### config.mk
export PLATFORM = asap7
export DESIGN_NAME = e203_exu_longp_retire
export DESIGN_NICKNAME = d
export VERILOG_FILES = /design/src/rtl/e203_exu_longp_retire_pkg.sv /design/src/rtl/e203_exu_longp_retire_buf.sv /design/src/rtl/e203_exu_longp_retire.sv
export SDC_FILE = /design/constraint.sdc
export NUM_CORES = 1
export LEC_CHECK = 0
export BUFFER_PORTS_ARGS = -buffer_cell BUFx2_ASAP7_75t_R
export CAP_MARGIN = 30
export CORE_MARGIN = 3
export CORE_UTILIZATION = 26
export CORNER = BC
export DETAILED_ROUTE_END_ITERATION = 8
export PLACE_DENSITY = 0.46
export SLEW_MARGIN = 5
export SYNTH_ARGS = -nofsm -noshare
export SYNTH_HDL_FRONTEND = slang
export SYNTH_HIERARCHICAL = 1
export SYNTH_MINIMUM_KEEP_SIZE = 0
export SYNTH_SLANG_ARGS = --single-unit
### constraint.sdc
# times in ps, capacitances in fF
create_clock -name clk -period 270 [get_ports clk]
set_input_delay 40.5 -clock clk [delete_from_list [all_inputs] [get_ports clk]]
set_output_delay 40.5 -clock clk [all_outputs]
set_load 5 [all_outputs]
### src/rtl/e203_exu_longp_retire_pkg.sv
// ---------------------------------------------------------------------------
// e203_exu_longp_retire_pkg
// Shared widths and helpers for the long-pipe retire sequencer.
//   LP_*       : default widths (tag, OITF depth, XLEN, register index, PC)
//   drain_kind : classifies what the buffered entry must do to leave the block
// ---------------------------------------------------------------------------
package e203_exu_longp_retire_pkg;

    localparam int LP_SRC_NUM    = 2;
    localparam int LP_ITAG_W     = 1;
    localparam int LP_OITF_DEPTH = 1 << LP_ITAG_W;
    localparam int LP_XLEN       = 32;
    localparam int LP_RFIDX_W    = 5;
    localparam int LP_PC_W       = 32;

    typedef enum logic [1:0] {
        DRAIN_IDLE = 2'd0,   // buffer empty
        DRAIN_WBCK = 2'd1,   // register-file write pending
        DRAIN_EXCP = 2'd2,   // exception request pending
        DRAIN_NONE = 2'd3    // nothing to write, retires immediately
    } drain_kind_e;

    // An error always wins over the register write: a faulting instruction
    // must never update the register file.
    function automatic drain_kind_e drain_kind(input logic vld,
                                               input logic err,
                                               input logic rdwen);
        drain_kind_e k;
        if (!vld)       k = DRAIN_IDLE;
        else if (err)   k = DRAIN_EXCP;
        else if (rdwen) k = DRAIN_WBCK;
        else            k = DRAIN_NONE;
        return k;
    endfunction

endpackage

### src/rtl/e203_exu_longp_retire_buf.sv
// ---------------------------------------------------------------------------
// e203_exu_longp_retire_buf
// One-entry holding stage between the tag-matched source and writeback.
//   clk, rst_n        : clock, asynchronous active-low reset (valid only)
//   set               : load the payload and mark the entry valid
//   clr               : entry has drained; mark it empty
//   ld_*              : payload to capture on set
//   buf_vld, buf_*    : current entry state
// Payload registers have a load enable only; their contents are meaningless
// while buf_vld is low, so they carry no reset.
// ---------------------------------------------------------------------------
module e203_exu_longp_retire_buf
    import e203_exu_longp_retire_pkg::*;
#(
    parameter int XLEN    = LP_XLEN,
    parameter int RFIDX_W = LP_RFIDX_W,
    parameter int PC_W    = LP_PC_W
) (
    input  logic               clk,
    input  logic               rst_n,
    input  logic               set,
    input  logic               clr,
    input  logic [XLEN-1:0]    ld_wdat,
    input  logic [RFIDX_W-1:0] ld_rdidx,
    input  logic               ld_rdwen,
    input  logic               ld_err,
    input  logic [PC_W-1:0]    ld_pc,
    output logic               buf_vld,
    output logic [XLEN-1:0]    buf_wdat,
    output logic [RFIDX_W-1:0] buf_rdidx,
    output logic               buf_rdwen,
    output logic               buf_err,
    output logic [PC_W-1:0]    buf_pc
);

    // set and clr are never high together: a capture requires an empty
    // entry while a drain requires a full one.
    always_ff @(posedge clk or negedge rst_n) begin
        if (!rst_n) begin
            buf_vld <= 1'b0;
        end else if (set) begin
            buf_vld <= 1'b1;
        end else if (clr) begin
            buf_vld <= 1'b0;
        end
    end

    always_ff @(posedge clk) begin
        if (set) begin
            buf_wdat  <= ld_wdat;
            buf_rdidx <= ld_rdidx;
            buf_rdwen <= ld_rdwen;
            buf_err   <= ld_err;
            buf_pc    <= ld_pc;
        end
    end

endmodule

### src/rtl/e203_exu_longp_retire.sv
// ---------------------------------------------------------------------------
// e203_exu_longp_retire
// In-order retire / writeback sequencer for long-pipe instructions.
//   src_i_*        : per-source completions (valid/ready, tag, data, error)
//   oitf_*         : oldest OITF entry (empty flag, tag, rd index/enable, PC)
//   oitf_ret_ena   : one-cycle pop of the oldest OITF entry
//   wbck_o_*       : register-file write request
//   excp_o_*       : exception request toward commit
//   busy           : holding buffer occupied
// Only the source whose tag equals the OITF retire pointer may hand over its
// result, so completions leave in program order. The OITF entry is popped
// only once the result has actually left, keeping dispatch hazard checks
// conservative.
// ---------------------------------------------------------------------------
module e203_exu_longp_retire
    import e203_exu_longp_retire_pkg::*;
#(
    parameter int SRC_NUM = LP_SRC_NUM,
    parameter int ITAG_W  = LP_ITAG_W,
    parameter int XLEN    = LP_XLEN,
    parameter int RFIDX_W = LP_RFIDX_W,
    parameter int PC_W    = LP_PC_W
) (
    input  logic                      clk,
    input  logic                      rst_n,
    input  logic [SRC_NUM-1:0]        src_i_valid,
    output logic [SRC_NUM-1:0]        src_i_ready,
    input  logic [SRC_NUM*ITAG_W-1:0] src_i_itag,
    input  logic [SRC_NUM*XLEN-1:0]   src_i_wdat,
    input  logic [SRC_NUM-1:0]        src_i_err,
    input  logic                      oitf_empty,
    input  logic [ITAG_W-1:0]         oitf_ret_ptr,
    input  logic [RFIDX_W-1:0]        oitf_ret_rdidx,
    input  logic                      oitf_ret_rdwen,
    input  logic [PC_W-1:0]           oitf_ret_pc,
    output logic                      oitf_ret_ena,
    output logic                      wbck_o_valid,
    input  logic                      wbck_o_ready,
    output logic [XLEN-1:0]           wbck_o_wdat,
    output logic [RFIDX_W-1:0]        wbck_o_rdidx,
    output logic                      excp_o_valid,
    input  logic                      excp_o_ready,
    output logic [PC_W-1:0]           excp_o_pc,
    output logic                      busy
);

    logic               buf_vld;
    logic [XLEN-1:0]    buf_wdat;
    logic [RFIDX_W-1:0] buf_rdidx;
    logic               buf_rdwen;
    logic               buf_err;
    logic [PC_W-1:0]    buf_pc;

    logic [SRC_NUM-1:0] elig;
    logic [XLEN-1:0]    sel_wdat;
    logic               sel_err;
    logic               sel_found;
    logic               cap;
    logic               drain_done;
    drain_kind_e        dk;

    // Tag-match select: a non-matching source simply sees ready low and keeps
    // its completion until its tag becomes the oldest.
    always_comb begin
        elig        = '0;
        src_i_ready = '0;
        sel_wdat    = '0;
        sel_err     = 1'b0;
        sel_found   = 1'b0;
        for (int k = 0; k < SRC_NUM; k++) begin
            elig[k] = src_i_valid[k] & ~oitf_empty & ~buf_vld
                    & (src_i_itag[k*ITAG_W +: ITAG_W] == oitf_ret_ptr);
        end
        for (int k = 0; k < SRC_NUM; k++) begin
            if (!sel_found && elig[k]) begin
                src_i_ready[k] = 1'b1;
                sel_wdat       = src_i_wdat[k*XLEN +: XLEN];
                sel_err        = src_i_err[k];
                sel_found      = 1'b1;
            end
        end
    end

    assign cap = sel_found;

    // ---- capture stage: completion + oldest-entry info into the buffer ----
    e203_exu_longp_retire_buf #(
        .XLEN    (XLEN),
        .RFIDX_W (RFIDX_W),
        .PC_W    (PC_W)
    ) u_buf (
        .clk       (clk),
        .rst_n     (rst_n),
        .set       (cap),
        .clr       (drain_done),
        .ld_wdat   (sel_wdat),
        .ld_rdidx  (oitf_ret_rdidx),
        .ld_rdwen  (oitf_ret_rdwen),
        .ld_err    (sel_err),
        .ld_pc     (oitf_ret_pc),
        .buf_vld   (buf_vld),
        .buf_wdat  (buf_wdat),
        .buf_rdidx (buf_rdidx),
        .buf_rdwen (buf_rdwen),
        .buf_err   (buf_err),
        .buf_pc    (buf_pc)
    );

    // ---- drain stage: writeback / exception / silent retire ----
    assign dk           = drain_kind(buf_vld, buf_err, buf_rdwen);
    assign wbck_o_valid = (dk == DRAIN_WBCK);
    assign excp_o_valid = (dk == DRAIN_EXCP);

    assign drain_done = (wbck_o_valid & wbck_o_ready)
                      | (excp_o_valid & excp_o_ready)
                      | (dk == DRAIN_NONE);

    assign oitf_ret_ena = drain_done;
    assign busy         = buf_vld;

    // Payload is zeroed whenever its valid is low so that reset and idle
    // present clean zeros instead of stale buffer contents.
    assign wbck_o_wdat  = wbck_o_valid ? buf_wdat  : '0;
    assign wbck_o_rdidx = wbck_o_valid ? buf_rdidx : '0;
    assign excp_o_pc    = excp_o_valid ? buf_pc    : '0;

endmodule
==> flow_metrics.tcl, run 1 <==
set metrics [dict create \
    finalCritPeriodShare 0.959 \
    powerDensity_nw_per_um2 23300 \
    reg2reg_to "u_buf/buf_pc[27]$_DFFE_PP_" \
    die_h_um 21.4 \
    synth_flop_cell "DFFHQNx1" \
    hp-class "input port to asynchronous set/reset pin" \
    core-area_um2 232 \
    multi_input_area_um2 31.9 \
    cp.arrival_ps 218 \
    r2r_slack_ps 22 \
    syn_area_per_cell_um2 0.128 \
    ys_warn_count 33 \
    period_needed_ps 259 \
    p_leak_nw 50.3 \
    reg2reg_depth 8 \
    rsz0062_at_grt "false" \
    gp_congestion 0.511 \
    grt_max_degree 51 \
    drtAntennaViolNets 0 \
    critPathCaptureType "output pin" \
    die_w_um 21.4 \
    status "completed" \
    cts_setup_buffers 0 \
    cp.required_ps 230 \
    maxSlewViolCount 0 \
    cts_root_buffer "BUFx4" \
    ys_async_sr_fraction 0.0139 \
    max_slew_margin 0.560 \
    grt_pass1_wl_um 2860 \
    htreeDepth 3 \
    via_per_inst 6.04 \
    netlist_area_um2 61.5 \
    setup-violations-final 0 \
    drt_wl_total_um 1980 \
    critPathKind "register to output pin" \
    synth_top_area_share 0.336 \
    path_clk_slew_ps 17 \
    yosysSeqAreaShare 0.343 \
    drt_drc_violations_left 0 \
    regArea_um2 21.1 \
    yosysUniqueCellTypes 24 \
    numCtsBuffers 9 \
    place_area_um2 74.9 \
    syn_inst 482 \
    ir_drop_uv 4700 \
    grt_usage 0.0510 \
    clock_latency_ps 47 \
    start_util 0.265 \
    hold_ws_ps 6.58 \
    clock.fmax_mhz 3860 \
    cp-start-kind "register" \
    post_drt_wl_per_cell_um 2.57 \
    setup_slack_ps 11.0 \
    clkSinkCount 72 \
    synth_top_cell_by_area "DFFHQNx1" \
    final_cell_area_um2 77.5 \
    fill_cells 1164 \
    final_common_cell "BUFx2" \
    vias 4650 \
    grt_overflow 0 \
    cts_tree "done" \
    crit_fanout 34 \
    dp_slack_ps 38.5 \
    dpl.hpwl_um 1580 \
    antenna_cells 0 \
    power_mw 1.81 \
    worstMarginPinSlew_ps 141 \
    grt_pass1_vias 4537 \
    clockBufferDepth 2 \
    drt_iter0_drc 41 \
    num-nets-final 769 \
    tns_ps 0 \
    dieArea_um2 457 \
    rows 56 \
    ys_seq_elements 72 \
    finalHoldViolations 0 \
    drive_above_1_share 0.655 \
    port_buffers 188 \
    layout_common_cells "BUFx2, AND2x2, INVx1" \
    synth.area.top_cells "DFFHQNx1, AND2x2, AO31x2" \
    fin_skew_ps 2.18 \
    dr.pass1.iters 3 \
    syn-num-nets 596 \
    design.portCount 189 \
    syn2layout_area_growth_pct 26.0 \
    reg2reg_from "u_buf/buf_vld$_DFFE_PN0P_" \
    maxCapViolCount 0 \
]
## critical path: stages, from the launching register on
cell	delay (ps)
DFFASRHQNx1	50
INVx2	14
NOR2x2	15
NAND3x2	18
BUFx10	23
AND2x2	20
BUFx2	19
## where the power goes
part           switching [mW]  internal [mW]
Sequential             0.0440          0.686
Clock                   0.148          0.216
Combinational           0.393          0.323
## cell usage after synthesis (2+ instances only)
library cell    n
AND2x2        110
AND3x1         34
AND4x1         33
AO21x1         12
AO21x2         59
AO31x2         33
BUFx12f         4
BUFx2          17
BUFx3           7
BUFx4f          4
BUFx6f         12
DFFHQNx1       71
INVx1          74
XNOR2x2         2
## layer usage
layer | part of all wire | wire [µm] | GRT usage
M2 | 0.37 | 739 | 0.101
M3 | 0.36 | 706 | 0.0776
M4 | 0.17 | 329 | 0.0450
M5 | 0.10 | 201 | 0.0334
M6 | 0 | 0 | 0
M7 | 0 | 0 | 0
## timing repair
| item | CTS | global route |
|---|---|---|
| hold buffers | 2 | 0 |
| hold endpoints to repair | 1 | 0 |
| setup endpoints to repair | 1 | 2 |
| pin swaps | 0 | 0 |
| cloned | 1 | 0 |
| resized for setup | 3 | 1 |
## worst max path at each step
stage          slack (ps)                     endpoint  depth (start not counted)                       from
6_report               11               src_i_ready[1]                          6  u_buf/buf_vld$_DFFE_PN0P_
5_1_grt               0.7               src_i_ready[1]                          6  u_buf/buf_vld$_DFFE_PN0P_
4_1_cts                 3               src_i_ready[1]                          6  u_buf/buf_vld$_DFFE_PN0P_
3_5_place_dp           39   u_buf/buf_pc[24]$_DFFE_PP_                          8               oitf_ret_ptr
3_3_place_gp           39  u_buf/buf_wdat[2]$_DFFE_PP_                          8               oitf_ret_ptr
2_1_floorplan          22      u_buf/buf_err$_DFFE_PP_                         10  u_buf/buf_vld$_DFFE_PN0P_
## flip-flops by register name (all words and copies together) (netlist names)
signal	cells
u_buf/buf_rdwen	1
u_buf/buf_err	1
u_buf/buf_rdidx	5
u_buf/buf_pc	32
u_buf/buf_wdat	32
u_buf/buf_vld	1
## through the flow
| step | util | std cells |
|---|---|---|
| CTS | 0.334 | 770 |
| global route | 0.334 | 770 |
| detailed placement | 0.323 | 753 |
| global placement | 0.323 | 753 |
| floorplan | - | 482 |
| finish | 0.334 | 770 |
## layout make-up
cell class	instances	share of cell area
Multi-Input combinational cell	289	0.412
Sequential cell	72	0.272
Timing Repair Buffer	206	0.201
Tap cell	112	0.0421
Inverter	76	0.0438
Clock buffer	14	0.0286
Tie cell	1	0.000564
## logic make-up after synthesis
kind of cell,count (synthesis),share of synthesized area
and+or+nand+nor,181,0.269
DFF,72,0.343
AOI/OAI and AO/OA,106,0.244
buffers and inverters,120,0.138
xor gates and xnor gates,2,0.00521
other,1,0.000711
No activity file was read; power rests on OpenSTA's default activity.
==> inputs of run 2 (changes only) <==
--- a/config.mk
+++ b/config.mk
@@ -11,7 +11,7 @@
 export CORE_UTILIZATION = 26
 export CORNER = BC
 export DETAILED_ROUTE_END_ITERATION = 8
-export PLACE_DENSITY = 0.46
+export PLACE_DENSITY_LB_ADDON = 0.3
 export SLEW_MARGIN = 5
 export SYNTH_ARGS = -nofsm -noshare
 export SYNTH_HDL_FRONTEND = slang
==> run 2 against run 1 <==
Compared with the run above: critical endpoint unchanged; largest power group unchanged; die area unchanged; non-clock buffer count rose by 1; worst setup slack improved by 3.4 ps; first-iteration DRC count grew 110%; critical path type unchanged.
==> flow_metrics.tcl, run 2 (synthesized netlist as in run 1, its figures left out) <==
set metrics [dict create \
    hold_ws_ps 4.50 \
    port_buffers 188 \
    design.portCount 189 \
    grt_pass1_vias 4440 \
    finalHoldViolations 0 \
    drt_drc_violations_left 0 \
    grt_overflow 0 \
    clock.fmax_mhz 3910 \
    setup-violations-final 0 \
    fill_cells 1155 \
    vias 4517 \
    core-area_um2 232 \
    grt-busiest-layer "M2" \
    multi_input_area_um2 31.9 \
    die_h_um 21.4 \
    cts_root_buffer "BUFx4" \
    clockBufferDepth 2 \
    dr.pass1.iters 2 \
    htreeDepth 3 \
    cp.arrival_ps 215 \
    dp_slack_ps 27.3 \
    drive_above_1_share 0.658 \
    via_per_inst 5.84 \
    status "completed" \
    clkSinkCount 72 \
    finalCritPeriodShare 0.947 \
    powerDensity_nw_per_um2 23700 \
    fin_skew_ps 2.55 \
    power_mw 1.85 \
    ir_drop_uv 5320 \
    dpl.hpwl_um 1530 \
    max_slew_margin 0.751 \
    gr-usage-m4 0.0555 \
    worstMarginPinSlew_ps 79.6 \
    cp-start-kind "register" \
    num-nets-final 770 \
    final_cell_area_um2 78.0 \
    maxCapViolCount 0 \
    start_util 0.265 \
    regArea_um2 21.1 \
    reg_top3 "u_buf/buf_pc: 32 flops, u_buf/buf_wdat: 32 flops, u_buf/buf_rdidx: 5 flops" \
    drt_iter0_drc 88 \
    p_leak_nw 50.7 \
    rsz0062_at_grt "false" \
    post_drt_wl_per_cell_um 2.50 \
    numCtsBuffers 9 \
    period_needed_ps 256 \
    syn2layout_area_growth_pct 26.8 \
    place_area_um2 74.9 \
    final_common_cell "BUFx2" \
    drtAntennaViolNets 0 \
    grt_max_degree 44 \
    cp.required_ps 230 \
    die_w_um 21.4 \
    use_m3 0.0741 \
    hp-class "input port to asynchronous set/reset pin" \
    setup_slack_ps 14.4 \
    gp_congestion 0.509 \
    path_clk_slew_ps 18 \
    critPathCaptureType "output pin" \
    dieArea_um2 457 \
    drt_wl_total_um 1930 \
    antenna_cells 0 \
    layout_common_cells "BUFx2, AND2x2, INVx1" \
    crit_fanout 34 \
    grt_pass1_wl_um 2770 \
    critPathKind "register to output pin" \
    cts_tree "done" \
    maxSlewViolCount 0 \
    grt_usage 0.0501 \
    m2_usage 0.0942 \
    rows 56 \
    clock_latency_ps 48 \
    tns_ps 0 \
]
-- run 2: final timing paths --
kind	from	endpoint	slack (ps)	cells after the start
worst min register to register	u_buf/buf_rdidx[0]$_DFFE_PP_	u_buf/buf_rdidx[0]$_DFFE_PP_	45	2
worst max-delay path	u_buf/buf_vld$_DFFE_PN0P_	src_i_ready[1]	14	6
worst max register to register	u_buf/buf_vld$_DFFE_PN0P_	u_buf/buf_pc[10]$_DFFE_PP_	53	8
max in group asynchronous	rst_n	u_buf/buf_vld$_DFFE_PN0P_	253	3
worst min-delay path	rst_n	u_buf/buf_vld$_DFFE_PN0P_	4	3
min in group clk	oitf_ret_rdidx[3]	u_buf/buf_rdidx[3]$_DFFE_PP_	15	3
-- run 2: area by class of cell --
| cell class | instances | area share |
|---|---|---|
| inverters | 76 | 0.0435 |
| repair buffers | 207 | 0.202 |
| clock buffers | 15 | 0.0320 |
| multi-input cells | 289 | 0.409 |
| well taps | 112 | 0.0419 |
| tie cells | 1 | 0.000561 |
| clock inverters | 1 | 0.000934 |
| flip-flops and latches | 72 | 0.270 |
-- run 2: repair_timing --
item / in CTS / in global routing
endpoints found under the setup margin: 1 / 1
cloned: 1 / 0
pin swaps: 1 / 0
setup buffers: 1 / 1
hold buffers: 2 / 0
resized for setup: 3 / 1
hold endpoints to repair: 1 / 0
-- run 2: metal layers --
| layer | vias to the layer above | wire (µm) |
|---|---|---|
| M1 | 1916 | - |
| M5 | 6 | 168 |
| M7 | - | 0 |
| M2 | 2218 | 701 |
| M6 | 0 | 0 |
| M4 | 100 | 404 |
| M3 | 277 | 659 |
-- run 2: worst max-delay path, stage by stage (launching register included) --
cell and delay [ps]:
DFFASRHQNx1 48, INVx2 14, NOR2x2 14, NAND3x2 17
BUFx10 28, AND2x2 19, BUFx2 19
-- run 2: through the flow --
step | util | cells
after floorplan | - | 482
after global placement | 0.323 | 752
after detailed placement | 0.323 | 752
after CTS | 0.336 | 772
after global routing | 0.337 | 773
final | 0.337 | 773
-- run 2: power breakdown --
| part | internal, mW | switching, mW |
|---|---|---|
| sequential | 0.685 | 0.0427 |
| combinational | 0.326 | 0.394 |
| clock | 0.247 | 0.154 |
==> inputs of run 3 (changes only) <==
--- a/config.mk
+++ b/config.mk
@@ -5,7 +5,7 @@
 export SDC_FILE = /design/constraint.sdc
 export NUM_CORES = 1
 export LEC_CHECK = 0
-export BUFFER_PORTS_ARGS = -buffer_cell BUFx2_ASAP7_75t_R
+export BUFFER_PORTS_ARGS = -buffer_cell BUFx3_ASAP7_75t_R
 export CAP_MARGIN = 30
 export CORE_MARGIN = 3
 export CORE_UTILIZATION = 26
==> run 3 against run 2 <==
Compared with the run above: design area rose by 4.5%; hold slack better by 1.1 ps; flip-flop and latch count unchanged; power increased by 3.3%; sequential share of layout area decreased by 1.2 points; via count up 3.2%; count of clock-buffer cells in the layout did not move; die area unchanged; clock skew increased by 0.31 ps; critical path type unchanged.
==> flow_metrics.tcl, run 3 (synthesized netlist as in run 1, its figures left out) <==
set metrics [dict create \
    htreeDepth 3 \
    cp-start-kind "register" \
    syn2layout_area_growth_pct 32.6 \
    rsz0062_at_grt "true" \
    num-nets-final 769 \
    port_buffers 188 \
    grt_pass1_wl_um 2820 \
    dr.pass1.iters 4 \
    clockBufferDepth 2 \
    drtAntennaViolNets 0 \
    crit_path_end "wbck_o_wdat[14]" \
    design.portCount 189 \
    reg2reg_from "u_buf/buf_vld$_DFFE_PN0P_" \
    p_leak_nw 56.7 \
    critPathKind "register to output pin" \
    max_slew_margin 0.731 \
    cp.required_ps 230 \
    crit_fanout 38 \
    maxCapViolCount 0 \
    finalHoldViolations 0 \
    clock_latency_ps 48 \
    crit_start "u_buf/buf_vld$_DFFE_PN0P_" \
    drt_iter0_drc 51 \
    clock.fmax_mhz 3800 \
    layout_common_cells "BUFx3, AND2x2, INVx1" \
    fill_cells 1100 \
    antenna_cells 0 \
    drive_above_1_share 0.656 \
    status "completed" \
    r2r_slack_ps 50 \
    core-area_um2 232 \
    finalNonFillerCells 772 \
    reg_top3 "u_buf/buf_pc: 32 flops, u_buf/buf_wdat: 32 flops, u_buf/buf_rdidx: 5 flops" \
    vias 4662 \
    reg2reg_depth 8 \
    finalCritPeriodShare 0.975 \
    grt_pass1_vias 4518 \
    start_util 0.265 \
    setup_slack_ps 6.68 \
    drt_wl_total_um 1970 \
    via_per_inst 6.04 \
    rows 56 \
    period_needed_ps 263 \
    path_clk_slew_ps 17 \
    final_common_cell "BUFx3" \
    clkSinkCount 72 \
    setup-violations-final 0 \
    cts_root_buffer "BUFx4" \
    critPathCaptureType "output pin" \
    dieArea_um2 457 \
    cts_tree "done" \
    cp.arrival_ps 223 \
    grt_overflow 0 \
    hp-class "input port to asynchronous set/reset pin" \
    ir_drop_uv 5170 \
    maxSlewViolCount 0 \
    drt_drc_violations_left 0 \
    reg2reg_to "u_buf/buf_pc[24]$_DFFE_PP_" \
    die_w_um 21.4 \
    grt_max_degree 46 \
    dpl.hpwl_um 1570 \
    fin_skew_ps 2.86 \
    die_h_um 21.4 \
    numCtsBuffers 9 \
    post_drt_wl_per_cell_um 2.55 \
    grt_usage 0.0506 \
    dp_slack_ps 28.1 \
    gp_congestion 0.523 \
    worstMarginPinSlew_ps 86.2 \
    powerDensity_nw_per_um2 23400 \
    dp.cells 751 \
]
==> run 3: cell count changes in the layout (fill, tap and decap cells not counted), sizes merged <==
cell  change
BUF       -1
==> run 3: worst min path at each step <==
stage | start | end | slack (ps) | depth (start not counted)
floorplan | rst_n | u_buf/buf_vld$_DFFE_PN0P_ | 24 | 0
global placement | rst_n | u_buf/buf_vld$_DFFE_PN0P_ | 33 | 1
detailed placement | rst_n | u_buf/buf_vld$_DFFE_PN0P_ | 33 | 1
CTS | rst_n | u_buf/buf_vld$_DFFE_PN0P_ | 4 | 3
global route | rst_n | u_buf/buf_vld$_DFFE_PN0P_ | 3 | 3
finish | rst_n | u_buf/buf_vld$_DFFE_PN0P_ | 6 | 3
==> run 3: cell type report <==
class | instances | area [µm²] | share of cell area
inverters | 76 | 3.40 | 0.0417
well taps | 112 | 3.27 | 0.0400
clock buffers | 15 | 2.57 | 0.0315
clock inverters | 1 | 0.0729 | 0.000894
multi-input cells | 289 | 32.5 | 0.398
tie cells | 1 | 0.0437 | 0.000536
repair buffers | 206 | 18.6 | 0.229
flip-flops and latches | 72 | 21.1 | 0.258
==> run 3: metrics by stage <==
step | power, mW | cell area, µm² | util | hold WS [ps] | TNS (ps)
global placement | 1.48 | 77.5 | 0.334 | 33.0 | 0
global route | 1.97 | 81.6 | 0.352 | 3.19 | -22.0
CTS | 1.91 | 80.7 | 0.348 | 4.02 | 0
detailed placement | 1.49 | 77.5 | 0.334 | 32.9 | 0
finish | 1.91 | 81.6 | 0.352 | 5.60 | 0
floorplan | 1.38 | 61.5 | - | 23.6 | 0
==> run 3: where the power goes <==
| part | internal (mW) | switching (mW) |
|---|---|---|
| sequential | 0.685 | 0.0437 |
| clock | 0.259 | 0.153 |
| combinational | 0.364 | 0.405 |
| total | 1.31 | 0.602 |
==> run 3: what timing repair did <==
action,in CTS,in global routing
gates resized for setup,14,11
setup buffers,1,1
pin swaps,0,3
setup endpoints to repair,39,26
hold endpoints to repair,1,0
hold buffers,2,0
cloned,0,1
==> run 3: worst max-delay path: stages, from the launching register on <==
cell and delay [ps]:
DFFASRHQNx1 47, INVx2 16, BUFx12f 18, AND3x1 22, BUFx10 23, AND2x2 21, BUFx3 16
==> run 3: per-layer routing <==
| layer | global-route usage | routed length (µm) |
|---|---|---|
| M2 | 0.0965 | 709 |
| M3 | 0.0803 | 724 |
| M4 | 0.0506 | 379 |
| M5 | 0.0260 | 151 |
| M6 | 0 | 0 |
| M7 | 0 | 0 |
